**src/rtl/computer_pkg.sv**
```systemverilog
// Shared definitions for the 8-bit computer: opcodes, bus/ALU select encodings
// and the control unit state enum.
package computer_pkg;

    localparam logic [7:0] OP_LDA_IMM = 8'h86;
    localparam logic [7:0] OP_LDA_DIR = 8'h87;
    localparam logic [7:0] OP_LDB_IMM = 8'h88;
    localparam logic [7:0] OP_LDB_DIR = 8'h89;
    localparam logic [7:0] OP_STA_DIR = 8'h96;
    localparam logic [7:0] OP_STB_DIR = 8'h97;
    localparam logic [7:0] OP_ADD_AB  = 8'h42;
    localparam logic [7:0] OP_SUB_AB  = 8'h43;
    localparam logic [7:0] OP_BRA     = 8'h20;
    localparam logic [7:0] OP_BEQ     = 8'h23;

    localparam logic [1:0] BUS1_PC  = 2'b00;
    localparam logic [1:0] BUS1_A   = 2'b01;
    localparam logic [1:0] BUS1_B   = 2'b10;

    localparam logic [1:0] BUS2_ALU  = 2'b00;
    localparam logic [1:0] BUS2_BUS1 = 2'b01;
    localparam logic [1:0] BUS2_MEM  = 2'b10;

    localparam logic [2:0] ALU_ADD = 3'b000;
    localparam logic [2:0] ALU_SUB = 3'b001;

    localparam int CCR_Z_BIT = 2;

    typedef enum logic [5:0] {
        S_FETCH_0, S_FETCH_1, S_FETCH_2, S_DECODE_3,
        S_LDA_IMM_4, S_LDA_IMM_5, S_LDA_IMM_6,
        S_LDA_DIR_4, S_LDA_DIR_5, S_LDA_DIR_6, S_LDA_DIR_7, S_LDA_DIR_8,
        S_LDB_IMM_4, S_LDB_IMM_5, S_LDB_IMM_6,
        S_LDB_DIR_4, S_LDB_DIR_5, S_LDB_DIR_6, S_LDB_DIR_7, S_LDB_DIR_8,
        S_STA_DIR_4, S_STA_DIR_5, S_STA_DIR_6, S_STA_DIR_7,
        S_STB_DIR_4, S_STB_DIR_5, S_STB_DIR_6, S_STB_DIR_7,
        S_ADD_AB_4, S_SUB_AB_4,
        S_BRA_4, S_BRA_5, S_BRA_6,
        S_BEQ_4, S_BEQ_5, S_BEQ_6, S_BEQ_7
    } state_t;

endpackage

```
**src/rtl/control_unit.sv**
```systemverilog
// Moore control FSM for the 8-bit computer: fetch, decode and execute sequencing
// of the datapath load enables, bus selects, ALU select and memory write strobe.
module control_unit
    import computer_pkg::*;
(
    input  logic       clock,
    input  logic       reset,
    input  logic [7:0] IR,
    input  logic [3:0] CCR_Result,
    output logic       IR_Load,
    output logic       MAR_Load,
    output logic       PC_Load,
    output logic       PC_Inc,
    output logic       A_Load,
    output logic       B_Load,
    output logic [2:0] ALU_Sel,
    output logic       CCR_Load,
    output logic [1:0] Bus1_Sel,
    output logic [1:0] Bus2_Sel,
    output logic       write
);

    state_t state_q, state_d;

    // Only Z steers the branch; the other flags are don't-care here.
    logic unused_ccr;
    assign unused_ccr = ^{CCR_Result[3], CCR_Result[1:0]};

    always_ff @(posedge clock or posedge reset) begin
        if (reset) state_q <= S_FETCH_0;
        else       state_q <= state_d;
    end

    always_comb begin
        state_d = S_FETCH_0;
        case (state_q)
            S_FETCH_0:  state_d = S_FETCH_1;
            S_FETCH_1:  state_d = S_FETCH_2;
            S_FETCH_2:  state_d = S_DECODE_3;
            S_DECODE_3: begin
                case (IR)
                    OP_LDA_IMM: state_d = S_LDA_IMM_4;
                    OP_LDA_DIR: state_d = S_LDA_DIR_4;
                    OP_LDB_IMM: state_d = S_LDB_IMM_4;
                    OP_LDB_DIR: state_d = S_LDB_DIR_4;
                    OP_STA_DIR: state_d = S_STA_DIR_4;
                    OP_STB_DIR: state_d = S_STB_DIR_4;
                    OP_ADD_AB:  state_d = S_ADD_AB_4;
                    OP_SUB_AB:  state_d = S_SUB_AB_4;
                    OP_BRA:     state_d = S_BRA_4;
                    OP_BEQ:     state_d = CCR_Result[CCR_Z_BIT] ? S_BEQ_4 : S_BEQ_7;
                    default:    state_d = S_FETCH_0;
                endcase
            end
            S_LDA_IMM_4: state_d = S_LDA_IMM_5;
            S_LDA_IMM_5: state_d = S_LDA_IMM_6;
            S_LDA_DIR_4: state_d = S_LDA_DIR_5;
            S_LDA_DIR_5: state_d = S_LDA_DIR_6;
            S_LDA_DIR_6: state_d = S_LDA_DIR_7;
            S_LDA_DIR_7: state_d = S_LDA_DIR_8;
            S_LDB_IMM_4: state_d = S_LDB_IMM_5;
            S_LDB_IMM_5: state_d = S_LDB_IMM_6;
            S_LDB_DIR_4: state_d = S_LDB_DIR_5;
            S_LDB_DIR_5: state_d = S_LDB_DIR_6;
            S_LDB_DIR_6: state_d = S_LDB_DIR_7;
            S_LDB_DIR_7: state_d = S_LDB_DIR_8;
            S_STA_DIR_4: state_d = S_STA_DIR_5;
            S_STA_DIR_5: state_d = S_STA_DIR_6;
            S_STA_DIR_6: state_d = S_STA_DIR_7;
            S_STB_DIR_4: state_d = S_STB_DIR_5;
            S_STB_DIR_5: state_d = S_STB_DIR_6;
            S_STB_DIR_6: state_d = S_STB_DIR_7;
            S_BRA_4:     state_d = S_BRA_5;
            S_BRA_5:     state_d = S_BRA_6;
            S_BEQ_4:     state_d = S_BEQ_5;
            S_BEQ_5:     state_d = S_BEQ_6;
            // Last execute states and illegal encodings fall back to fetch.
            default:     state_d = S_FETCH_0;
        endcase
    end

    // Reset gates the decode so nothing pulses while reset is held.
    always_comb begin
        IR_Load  = 1'b0;
        MAR_Load = 1'b0;
        PC_Load  = 1'b0;
        PC_Inc   = 1'b0;
        A_Load   = 1'b0;
        B_Load   = 1'b0;
        ALU_Sel  = ALU_ADD;
        CCR_Load = 1'b0;
        Bus1_Sel = BUS1_PC;
        Bus2_Sel = BUS2_ALU;
        write    = 1'b0;
        if (!reset) begin
            case (state_q)
                S_FETCH_0, S_LDA_IMM_4, S_LDA_DIR_4, S_LDB_IMM_4, S_LDB_DIR_4,
                S_STA_DIR_4, S_STB_DIR_4, S_BRA_4, S_BEQ_4: begin
                    Bus1_Sel = BUS1_PC;
                    Bus2_Sel = BUS2_BUS1;
                    MAR_Load = 1'b1;
                end
                S_FETCH_1, S_LDA_IMM_5, S_LDA_DIR_5, S_LDB_IMM_5, S_LDB_DIR_5,
                S_STA_DIR_5, S_STB_DIR_5, S_BEQ_7: begin
                    PC_Inc = 1'b1;
                end
                S_FETCH_2: begin
                    Bus2_Sel = BUS2_MEM;
                    IR_Load  = 1'b1;
                end
                S_LDA_IMM_6, S_LDA_DIR_8: begin
                    Bus2_Sel = BUS2_MEM;
                    A_Load   = 1'b1;
                end
                S_LDB_IMM_6, S_LDB_DIR_8: begin
                    Bus2_Sel = BUS2_MEM;
                    B_Load   = 1'b1;
                end
                // Operand byte is the effective address.
                S_LDA_DIR_6, S_LDB_DIR_6, S_STA_DIR_6, S_STB_DIR_6: begin
                    Bus2_Sel = BUS2_MEM;
                    MAR_Load = 1'b1;
                end
                S_STA_DIR_7: begin
                    Bus1_Sel = BUS1_A;
                    write    = 1'b1;
                end
                S_STB_DIR_7: begin
                    Bus1_Sel = BUS1_B;
                    write    = 1'b1;
                end
                S_ADD_AB_4, S_SUB_AB_4: begin
                    Bus1_Sel = BUS1_B;
                    ALU_Sel  = (state_q == S_SUB_AB_4) ? ALU_SUB : ALU_ADD;
                    Bus2_Sel = BUS2_ALU;
                    A_Load   = 1'b1;
                    CCR_Load = 1'b1;
                end
                S_BRA_6, S_BEQ_6: begin
                    Bus2_Sel = BUS2_MEM;
                    PC_Load  = 1'b1;
                end
                default: ;
            endcase
        end
    end

endmodule

```
**config.mk**
```make
export PLATFORM = asap7
export DESIGN_NAME = control_unit
export DESIGN_NICKNAME = d
export VERILOG_FILES = /design/src/rtl/computer_pkg.sv /design/src/rtl/control_unit.sv
export SDC_FILE = /design/constraint.sdc
export NUM_CORES = 1
export LEC_CHECK = 0
export ABC_AREA = 1
export BUFFER_PORTS_ARGS = -buffer_cell BUFx3_ASAP7_75t_R
export CORE_AREA = 1 1 7.4 10
export CORNER = WC
export CTS_BUF_LIST = BUFx16f_ASAP7_75t_R
export DETAILED_ROUTE_END_ITERATION = 10
export DIE_AREA = 0 0 8.4 11
export SYNTH_ARGS = -nofsm -noshare
export SYNTH_HDL_FRONTEND = slang
export SYNTH_SLANG_ARGS = --single-unit
```
**constraint.sdc**
```tcl
# times in ps, capacitances in fF
create_clock -name clock -period 450 [get_ports clock]
set_clock_uncertainty 15 [all_clocks]
set_input_delay 67.5 -clock clock [delete_from_list [all_inputs] [get_ports clock]]
set_output_delay 67.5 -clock clock [all_outputs]
set_load 5 [all_outputs]
```
After elaboration in Yosys (flattened, before gate mapping)
Cells that the tools add are included.
{"block": "totals", "in_bits": 14, "output_inout_bits": 15, "wordCells": 84, "register_bits": 6}
{"block": "op_classes", "n_mux": 26, "reduce_logical": 11, "n_eq_ne": 46}
{"op": "$pmux 6 s26", "n": 1}
{"op": "$eq 6x5->1 const B", "n": 16}
{"op": "$pmux 6 s10", "n": 1}
{"op": "$eq 6x4->1 const B", "n": 8}
{"op": "$eq 8x8->1 const B", "n": 6}
{"op": "$eq 6x6->1 const B", "n": 5}
{"op": "$eq 6x3->1 const B", "n": 4}
{"op": "$mux 1", "n": 19}
{"op": "$eq 8x6->1 const B", "n": 2}
{"op": "$eq 8x7->1 const B", "n": 2}
{"op": "$reduce_or 13->1", "n": 1}
{"op": "$eq 6x2->1 const B", "n": 2}
{"op": "$reduce_or 11->1", "n": 1}
{"op": "$reduce_or 9->1", "n": 1}
{"op": "$pmux 2 s2", "n": 2}
{"op": "$reduce_or 2->1", "n": 4}
{"op": "$reduce_or 8->1", "n": 1}
{"op": "$eq 6x1->1 const B", "n": 1}
{"op": "$logic_not 6->1", "n": 1}
{"op": "$mux 2", "n": 2}
{"op": "$reduce_or 4->1", "n": 1}
{"op": "$mux 3", "n": 1}
{"op": "$reduce_or 3->1", "n": 1}

Depth between registers and ports, before layout
Gate-level depths: netlist of the first run.
{"block": "depth", "ltp_word": 4, "mapped_depth": 9, "depth_no_buf": 8}

Least setup slack after synthesis of the first run
OpenSTA, ideal clock, no wires.
{"block": "synth_timing", "path_kind": "register -> output", "startpoint": "reg state_q[2]", "endpoint": "out MAR_Load", "stages_incl_launch_ff": 9, "slack_ps": -8.2, "required_time_ps": 367.5, "arrival_ps": 375.7, "cell_sequence": "DFFASRHQNx1 -> INVx2 -> NAND2x1 -> INVx2 -> AND3x2 -> NOR2x1 -> NAND2x1 -> NOR2x1 -> AOI21x1"}
{"block": "synth_via", "elab_chain_cells": 4}
{"element": "from (decl)", "line_no": "control_unit.sv:23", "text": "state_t state_q, state_d;"}
{"element": "from (signal assigned)", "line_no": "control_unit.sv:31", "text": "else state_q <= state_d;"}
{"element": "$eq 6x6->1 (tied with other cells)", "line_no": "control_unit.sv:96", "text": "case (state_q)"}
{"element": "$reduce_or 13->1 (no line) *"}
{"element": "$mux 1 *", "line_no": "control_unit.sv:96"}
{"element": "$mux 1 *", "line_no": "control_unit.sv:95", "text": "if (!reset) begin"}
{"element": "to (decl)", "line_no": "control_unit.sv:11", "text": "output logic MAR_Load,"}
Mark *: on every way between the ends. The rest lies on a longest branch, timed or not.

Worst setup path in the final report of the first run
{"block": "layout_timing", "startpoint": "reg state_q[5]", "endpoint": "out PC_Inc"}
{"block": "layout_via", "elab_chain_cells": 4}
{"element": "$eq 6x5->1 (tied with other cells)", "line_no": "control_unit.sv:96"}
{"element": "$reduce_or 8->1 *", "line_no": "control_unit.sv:96"}
{"element": "$mux 1 *", "line_no": "control_unit.sv:96"}
{"element": "$mux 1 *", "line_no": "control_unit.sv:95"}
{"element": "to (decl)", "line_no": "control_unit.sv:13", "text": "output logic PC_Inc,"}
Marks and branches as above.

==> results of run 1 <==
==> kinds of logic after synthesis <==
family                 after synthesis  synth area share [%]
flip-flops                           6                  10.5
AO/OA/AOI/OAI                       32                  17.3
AND/OR/NAND/NOR                    142                  62.6
other                                2                 0.405
buffers and inverters               32                  9.18
==> power by group <==
part	internal (mW)	switching (mW)	total (mW)	leakage [nW]
clock network	0.0358	0.00773	0.0436	21.2
registers	0.0128	0.00203	0.0149	12.0
logic	0.0466	0.0688	0.116	386
total	0.0952	0.0786	0.174	420
==> worst max path at each step <==
stage          startpoint        to  slack (ps)  cells after the start
2_1_floorplan  state_q[3]  MAR_Load         0.9                      6
3_3_place_gp   state_q[0]  MAR_Load          -5                      7
3_5_place_dp   state_q[0]  MAR_Load          -6                      7
4_1_cts        state_q[5]  MAR_Load         -48                      8
5_1_grt        state_q[5]  MAR_Load         -59                      8
6_report       state_q[5]    PC_Inc         -48                      8
==> worst max-delay path, delay by kind of cell, from the launching register on <==
| kind | cells | cell delay (ps) |
|---|---|---|
| buffers and inverters | 3 | 109 |
| AOI/OAI and AO/OA | 1 | 15 |
| DFF | 1 | 116 |
| and+or+nand+nor | 4 | 126 |
==> through the flow <==
| stage | setup slack, ps | total power [mW] | cell area, µm² | utilization, % | setup TNS, ps |
|---|---|---|---|---|---|
| 5_1_grt | -59.4 | 0.180 | 29.7 | 52.2 | -346 |
| 2_1_floorplan | 0.888 | 0.0985 | 22.1 | - | 0 |
| 3_5_place_dp | -6.47 | 0.124 | 27.8 | 49.0 | -16.7 |
| 6_report | -47.6 | 0.174 | 29.7 | 52.2 | -238 |
| 3_3_place_gp | -4.93 | 0.123 | 27.8 | 49.0 | -8.81 |
| 4_1_cts | -48.2 | 0.173 | 29.4 | 51.8 | -229 |
==> per-layer routing <==
layer	GRT usage (%)	wire [µm]
M3	17.3	288
M6	0	0
M7	0	0
M4	1.52	31
M2	10.4	143
M5	1.96	10
==> Yosys cell counts, types with 2 or more instances <==
master	instances	area, µm²
AOI211x1	2	0.350
AND3x1	15	1.31
BUFx6f	2	0.292
INVx2	8	0.467
BUFx3	2	0.175
NOR2x2	3	0.437
AO21x1	7	0.612
OR3x1	6	0.525
AND3x2	3	0.306
NAND2x1	42	3.67
INVx1	15	0.656
OAI21x1	8	0.933
NOR3x1	3	0.481
BUFx2	3	0.219
AND2x2	12	1.05
DFFASRHQNx1	6	2.27
AOI21x1	12	1.40
NOR2x1	49	4.29
NAND3x1	5	0.802
NAND2x2	3	0.437
==> what timing repair did <==
action	CTS	global route
pin swaps	0	2
resized for setup	7	7
setup buffers	4	1
endpoints found under the setup margin	10	11
endpoints found under the hold margin	0	0
==> layout make-up <==
type	instances	area, µm²
sequential	6	2.27
tie	8	0.350
tap	66	1.92
clock buffer	3	0.962
timing repair buffer	59	5.13
multi-input combinational	174	17.7
fill	332	27.1
inverter	25	1.33
==> impl_metrics.yaml, run 1 <==
status:
  status: "finished with violations"
  violations: "setup timing"
logic_synthesis:
  syn-cell-area_um2: 21.6
  yosysSeqAreaShare_pct: 10.5
  synthArstFlopShare_pct: 100
  synthFlopType: "DFFASRHQNx1"
  synthDistinctLibCells: 28
  ys_ff_latch: 6
  postSynthCellCount: 214
  syn_area_per_cell_um2: 0.101
  yosys_warnings: 1
routing:
  routed_wl_um: 472
  drtAntennaViolNets: 0
  drtPass1Iterations: 3
  drt_iter0_drc: 7
  remaining_drc_errors: 0
  vias: 1829
  wl_per_cell_um: 1.38
  post_drt_via_cell_ratio: 5.36
worst_setup_path:
  crit_type: "flop to primary output"
  cp-start-kind: "flop"
  slowest_delay_ps: 116
  reg2reg_depth: 9
  path_common_cell: "BUFx3"
  crit_arrival_ps: 415
  crit_chain: "INVx3 > NOR2x2 > BUFx3 > AND3x2 > NOR2x1 > AND3x1 > AOI21x1 > BUFx3"
  crit_fanout: 6
  r2r_end: "state_q[0]"
  critPathRequiredTime_ps: 368
  r2r_start: "state_q[5]"
  critical-path-slowest-cell: "DFFASRHQNx1"
  cp-end-kind: "primary output"
  r2r_slack_ps: 9
sta:
  setup_viol: 8
  period_share_pct: 111
  hold_violations: 0
  final.setup.worst_slack_ps: -47.6
  fmax_mhz: 2010
  grt_setup_unrepaired: "yes"
  hold-worst-slack_ps: 59.9
  relSlewSlack_pct: 73.9
  fin_crit_ps: 498
  slew_viol_final: 0
  tightestPinTransition_ps: 83.4
cells_and_area:
  area_growth_pct: 37.3
  layout_commonest_cell: "NOR2x1"
  final_cell_mix: "NOR2x1 (48), NAND2x1 (40), BUFx3 (32)"
  reg_top3: "state_q: 6 flops"
  final_cells: 341
  antennaDiodeCount: 0
  largest-register: "state_q"
  nets: 291
  largest_register_ffs: 6
  drive_above_1_share_pct: 35.6
grt:
  grt_usage_pct: 6.60
  grt_overflow_total: 0
  grt_pass1_wl_um: 774
  grt_max_degree: 11
  grt_pass1_vias: 1824
floorplanning:
  die_area_um2: 92.4
  fp-row-count: 33
  ioPinCount: 29
  die_w_um: 8.40
  die_h_um: 11
  core_um2: 56.8
  initial_core_util_pct: 38.0
min_path:
  hp-class: "primary input to flop"
  hold_depth: 4
  worstHoldStart: "CCR_Result[2]"
  hold_path_end: "state_q[2]"
placement:
  dp_hpwl_um: 424
  port_buffers: 23
  dp_cells: 333
  place.gp.congestion: 0.523
clocking:
  clkLatencyLatePin_ps: 48
  clk_pin_slew_ps: 10
  htreeDepth: 1
  cts_tree: "built"
  clock-root-buffer: "BUFx16f"
  cts.path.max_buffers: 2
  ctsHoldBuffers: 0
  cts.sinks: 6
  cts_buffers: 3
power_and_ir_drop:
  power.leakage_nw: 420
  p_per_area_nw_per_um2: 5880
  irDropWorstVdd_v: 0.00154
job:
  drv_cap: 0
Power figures use the tool's default switching activity.
==> inputs of run 2 (changes only) <==
--- a/config.mk
+++ b/config.mk
@@ -7,11 +7,12 @@
 export LEC_CHECK = 0
 export ABC_AREA = 1
 export BUFFER_PORTS_ARGS = -buffer_cell BUFx3_ASAP7_75t_R
-export CORE_AREA = 1 1 7.4 10
+export CORE_AREA = 1 1 6.4 8.6
 export CORNER = WC
 export CTS_BUF_LIST = BUFx16f_ASAP7_75t_R
 export DETAILED_ROUTE_END_ITERATION = 10
-export DIE_AREA = 0 0 8.4 11
+export DIE_AREA = 0 0 7.4 9.6
+export PLACE_DENSITY = 0.79
 export SYNTH_ARGS = -nofsm -noshare
 export SYNTH_HDL_FRONTEND = slang
 export SYNTH_SLANG_ARGS = --single-unit
==> run 2 against run 1 <==
  * The run still ends with setup timing unresolved
  * Global-route usage rose by 2.6 points
  * Core utilization grew 24 points
  * Die area shrank 23%
  * Hold slack got worse by 1.3 ps
  * Non-clock buffer count grew 4
  * Fmax is 1.0% higher
  * Register-to-register slack better by 18 ps
  * Final area rose by 0.74%
  * Count of clock-buffer cells in the layout is the same
==> impl_metrics.yaml, run 2 (same netlist as run 1, synthesis figures left out) <==
status:
  status: "finished with violations"
  violations: "setup timing"
grt:
  grt_use_m4_pct: 2.28
  use_m2_pct: 14.2
  grt_pass1_vias: 1828
  grt_usage_pct: 9.20
  grt_pass1_wl_um: 797
  grt_overflow_total: 0
  grt-busiest-layer: "M3"
  use_m3_pct: 23.5
  grt_max_degree: 11
clocking:
  clk_pin_slew_ps: 10
  clock-root-buffer: "BUFx16f"
  clkLatencyLatePin_ps: 48
  ctsHoldBuffers: 0
  cts_buffers: 3
  cts.sinks: 6
  cts_tree: "built"
  cts.path.max_buffers: 2
  htreeDepth: 1
cells_and_area:
  regArea_um2: 2.27
  largest-register: "state_q"
  multiInputGateArea_um2: 17.9
  reg_top3: "state_q: 6 flops"
  drive_above_1_share_pct: 38.4
  largest_register_ffs: 6
  layout_commonest_cell: "NOR2x1"
  area_growth_pct: 38.4
  antennaDiodeCount: 0
  final_cell_mix: "NOR2x1 (47), NAND2x1 (39), BUFx3 (29)"
  fillers: 188
  nets: 295
worst_setup_path:
  r2r_end: "state_q[0]"
  crit_type: "flop to primary output"
  r2r_start: "state_q[4]"
  critical-path-slowest-cell: "DFFASRHQNx1"
  cp-end-kind: "primary output"
  critPathRequiredTime_ps: 368
  r2r_slack_ps: 27
  critPathBufInv: 3
  crit_chain: "BUFx3 > NAND2x2 > INVx5 > AND3x2 > NOR2x1 > NAND2x1 > NOR2x1 > AOI21x1 > BUFx3"
  crit_arrival_ps: 410
  cp-start-kind: "flop"
  cp_top_family: "simple AND/OR/NAND/NOR gates"
  crit_fanout: 6
  crit_start: "state_q[5]"
  slowest_delay_ps: 94
  reg2reg_depth: 8
sta:
  grt_setup_unrepaired: "yes"
  final.setup.worst_slack_ps: -42.6
  period_share_pct: 109
  slew_viol_final: 0
  tightestPinTransition_ps: 85.4
  relSlewSlack_pct: 73.3
  fin_crit_ps: 493
  hold_violations: 0
  fmax_mhz: 2030
  setup_viol: 10
floorplanning:
  die_h_um: 9.60
  ioPinCount: 29
  fp-row-count: 27
  initial_core_util_pct: 55.4
  core_um2: 39.0
  die_area_um2: 71.0
  die_w_um: 7.40
min_path:
  worstHoldStart: "CCR_Result[2]"
  hold_depth: 4
  hold_path_end: "state_q[2]"
  hp-class: "primary input to flop"
routing:
  drt_iter0_drc: 38
  routed_wl_um: 506
  wl_per_cell_um: 1.52
  vias: 1923
  drtAntennaViolNets: 0
  remaining_drc_errors: 0
  post_drt_via_cell_ratio: 5.77
  drtPass1Iterations: 3
placement:
  place.gp.congestion: 0.516
  pre_cts_ws_ps: -12.1
  dp_hpwl_um: 425
  port_buffers: 23
power_and_ir_drop:
  irDropWorstVdd_v: 0.00412
  total_power_uw: 177
  power.leakage_nw: 439
  p_per_area_nw_per_um2: 5920
job:
  drv_cap: 0
-- run 2: tightest hold or removal path, delay by kind of cell --
family          cells  cell delay [ps]
buf+inv             1               21
simple gates        2               37
compound gates      1               14
-- run 2: power by group --
group	switching (mW)	total, mW	internal (mW)
registers	0.00148	0.0143	0.0128
clock network	0.00754	0.0434	0.0358
logic	0.0718	0.119	0.0469
-- run 2: how the worst max path moves through the flow --
| stage | end | slack, ps | depth (start not counted) |
|---|---|---|---|
| floorplan | MAR_Load | 0.9 | 6 |
| global placement | MAR_Load | -9 | 8 |
| detailed placement | MAR_Load | -12 | 8 |
| CTS | Bus2_Sel[1] | -36 | 8 |
| global route | MAR_Load | -54 | 10 |
| finish | MAR_Load | -43 | 9 |
-- run 2: stage by stage --
step / cells / TNS, ps / utilization, % / cell area, µm² / hold WS, ps
5_1_grt: 333 / -349 / 76.7 / 29.9 / 62.4
4_1_cts: 328 / -245 / 75.0 / 29.2 / 59.0
3_3_place_gp: 319 / -19.9 / 70.2 / 27.4 / 110
6_report: 333 / -253 / 76.7 / 29.9 / 58.6
3_5_place_dp: 319 / -28.7 / 70.2 / 27.4 / 110
2_1_floorplan: 220 / 0 / - / 22.1 / 81.0
-- run 2: metal layers --
metal,routed length [µm],share of wire [%]
M2,126,25
M3,315,62
M4,44,8.7
M5,19,3.8
M6,0,0
M7,0,0
-- run 2: timing repair --
item                       in CTS  in global routing
setup buffers                   6                  5
resized for setup              15                  9
setup endpoints to repair      12                 12
pin swaps                       3                  2
-- run 2: area by class of cell --
class / instances / share of cell area (%)
clock buffer: 3 / 3.22
tie: 8 / 1.17
inverter: 25 / 4.54
sequential: 6 / 7.61
timing repair buffer: 63 / 18.4
multi-input combinational: 174 / 59.8
tap: 54 / 5.27
==> inputs of run 3 (changes only) <==
==> constraint.sdc (replaced) <==
# times in ps, capacitances in fF
create_clock -name clock -period 503 [get_ports clock]
set_clock_uncertainty 15 [all_clocks]
set_input_delay 75.45 -clock clock [delete_from_list [all_inputs] [get_ports clock]]
set_output_delay 75.45 -clock clock [all_outputs]
set_load 5 [all_outputs]
==> run 3 against run 2 <==
  * The run still ends with setup timing unresolved
  * Register-to-register slack improved by 25 ps
  * Combinational power down 14%
  * Flip-flop and latch count did not move
  * Non-clock buffer count decreased by 10
  * Hold slack better by 8.5 ps
  * Sequential power decreased by 5%
  * Via count down 6.5%
  * Core utilization down 3.4 points
  * Final area is 4.4% lower
  * Critical endpoint unchanged
  * Largest cell class unchanged
  * Highest routed layer unchanged
==> impl_metrics.yaml, run 3 (same netlist as run 1, synthesis figures left out) <==
min_path:
  hp-class: "primary input to flop"
routing:
  drtAntennaViolNets: 0
  routed_wl_um: 464
  remaining_drc_errors: 0
  post_drt_via_cell_ratio: 5.57
  drtPass1Iterations: 4
  vias: 1798
  drt_iter0_drc: 49
  wl_per_cell_um: 1.44
clocking:
  cts.path.max_buffers: 2
  cts.sinks: 6
  clk_pin_slew_ps: 10
  cts_buffers: 3
  ctsHoldBuffers: 0
  clkLatencyLatePin_ps: 47
  clock-root-buffer: "BUFx16f"
  cts_tree: "built"
  htreeDepth: 1
worst_setup_path:
  cp_top_family: "simple AND/OR/NAND/NOR gates"
  crit_fanout: 6
  crit_type: "flop to primary output"
  path_common_cell: "NOR2x1"
  crit_arrival_ps: 417
  critical-path-slowest-cell: "DFFASRHQNx1"
  slowest_delay_ps: 102
  cp-start-kind: "flop"
  critPathBufInv: 2
  crit_chain: "BUFx6f > AND2x2 > AND3x2 > NOR2x1 > NAND2x1 > NOR2x1 > AOI21x1 > BUFx3"
  cp-end-kind: "primary output"
  critPathRequiredTime_ps: 413
cells_and_area:
  fin_util_pct: 73.3
  antennaDiodeCount: 0
  layout_commonest_cell: "NOR2x1"
  largest_register_ffs: 6
  area_growth_pct: 32.3
  design_area_um2: 28.6
  reg_top3: "state_q: 6 flops"
  drive_above_1_share_pct: 33.8
  nets: 285
  final_cells: 323
  final_cell_mix: "NOR2x1 (49), NAND2x1 (41), BUFx3 (29)"
  largest-register: "state_q"
sta:
  setup_viol: 5
  fin_crit_ps: 507
  slew_viol_final: 0
  final.setup.worst_slack_ps: -4.32
  period_share_pct: 101
  tightestPinTransition_ps: 95.4
  hold_violations: 0
  finalSetupTns_ps: -13.6
  relSlewSlack_pct: 70.2
  grt_setup_unrepaired: "yes"
  fmax_mhz: 1970
floorplanning:
  fp-row-count: 27
  ioPinCount: 29
  initial_core_util_pct: 55.4
  die_h_um: 9.60
  core_um2: 39.0
  die_area_um2: 71.0
  die_w_um: 7.40
power_and_ir_drop:
  power.switching_uw: 69.8
  irDropWorstVdd_v: 0.00328
  power_frac_seq_pct: 8.8
  sw_frac_of_total_pct: 45.3
  p_per_area_nw_per_um2: 5400
  power.internal_uw: 84.0
  power.leakage_nw: 402
  p_comb_share_pct: 65.8
  p_clk_share_pct: 25.3
placement:
  placed_area_um2: 25.9
  pre_cts_ws_ps: 24.7
  place.gp.congestion: 0.533
  port_buffers: 23
  dp_hpwl_um: 394
  dp_cells: 306
status:
  status: "finished with violations"
  violations: "setup timing"
grt:
  grt_usage_pct: 8.84
  grt_max_degree: 11
  grt_overflow_total: 0
  grt_pass1_vias: 1868
  grt_pass1_wl_um: 773
job:
  drv_cap: 0
[run 3: power groups by stage]
stage	registers, mW	logic, mW	clock network, mW
after floorplan	0.0128	0.0749	0
final	0.0136	0.102	0.0390
after detailed placement	0.0174	0.0873	0
after CTS	0.0135	0.100	0.0393
after global placement	0.0172	0.0869	0
after global routing	0.0138	0.105	0.0399
[run 3: layout make-up]
class	count	area, µm²
tie cells	8	0.350
multi-input cells	174	17.4
flip-flops and latches	6	2.27
clock buffers	3	0.962
inverters	25	1.31
well taps	54	1.57
repair buffers	53	4.65
fillers	216	10.4
[run 3: routing by layer]
| layer | GRT usage, % | vias to the layer above | wire length [µm] |
|---|---|---|---|
| M1 | - | 781 | - |
| M2 | 13.6 | 931 | 118 |
| M3 | 22.4 | 75 | 285 |
| M4 | 2.16 | 11 | 42 |
| M5 | 3.47 | 0 | 17 |
| M6 | 0 | 0 | 0 |
| M7 | 0 | - | 0 |
[run 3: tightest hold or removal path, cell delays in order]
cell and delay, ps:
BUFx3 20, NOR2x1 17, NOR3x1 20, OAI21x1 15
[run 3: path summary, 6_finish.rpt]
check	startpoint	end	slack [ps]	cells past startpoint
worst min register to register	state_q[1]	state_q[5]	183	5
worst max register to register	state_q[0]	state_q[1]	52	9
max in group asynchronous	reset	state_q[5]	380	3
min in group asynchronous	reset	state_q[3]	69	3
worst min-delay path	CCR_Result[2]	state_q[2]	67	4
worst max-delay path	state_q[0]	MAR_Load	-4	8
[run 3: repair_timing]
action                     in CTS  in global routing
setup buffers                  13                  1
pin swaps                       2                  3
setup endpoints to repair       5                  7
resized for setup               8                  4
[run 3: metrics by stage]
step	hold WS (ps)	power, mW
4_1_cts	66.8	0.153
2_1_floorplan	89.0	0.0877
5_1_grt	69.3	0.159
6_report	67.0	0.154
3_5_place_dp	118	0.105
3_3_place_gp	118	0.104
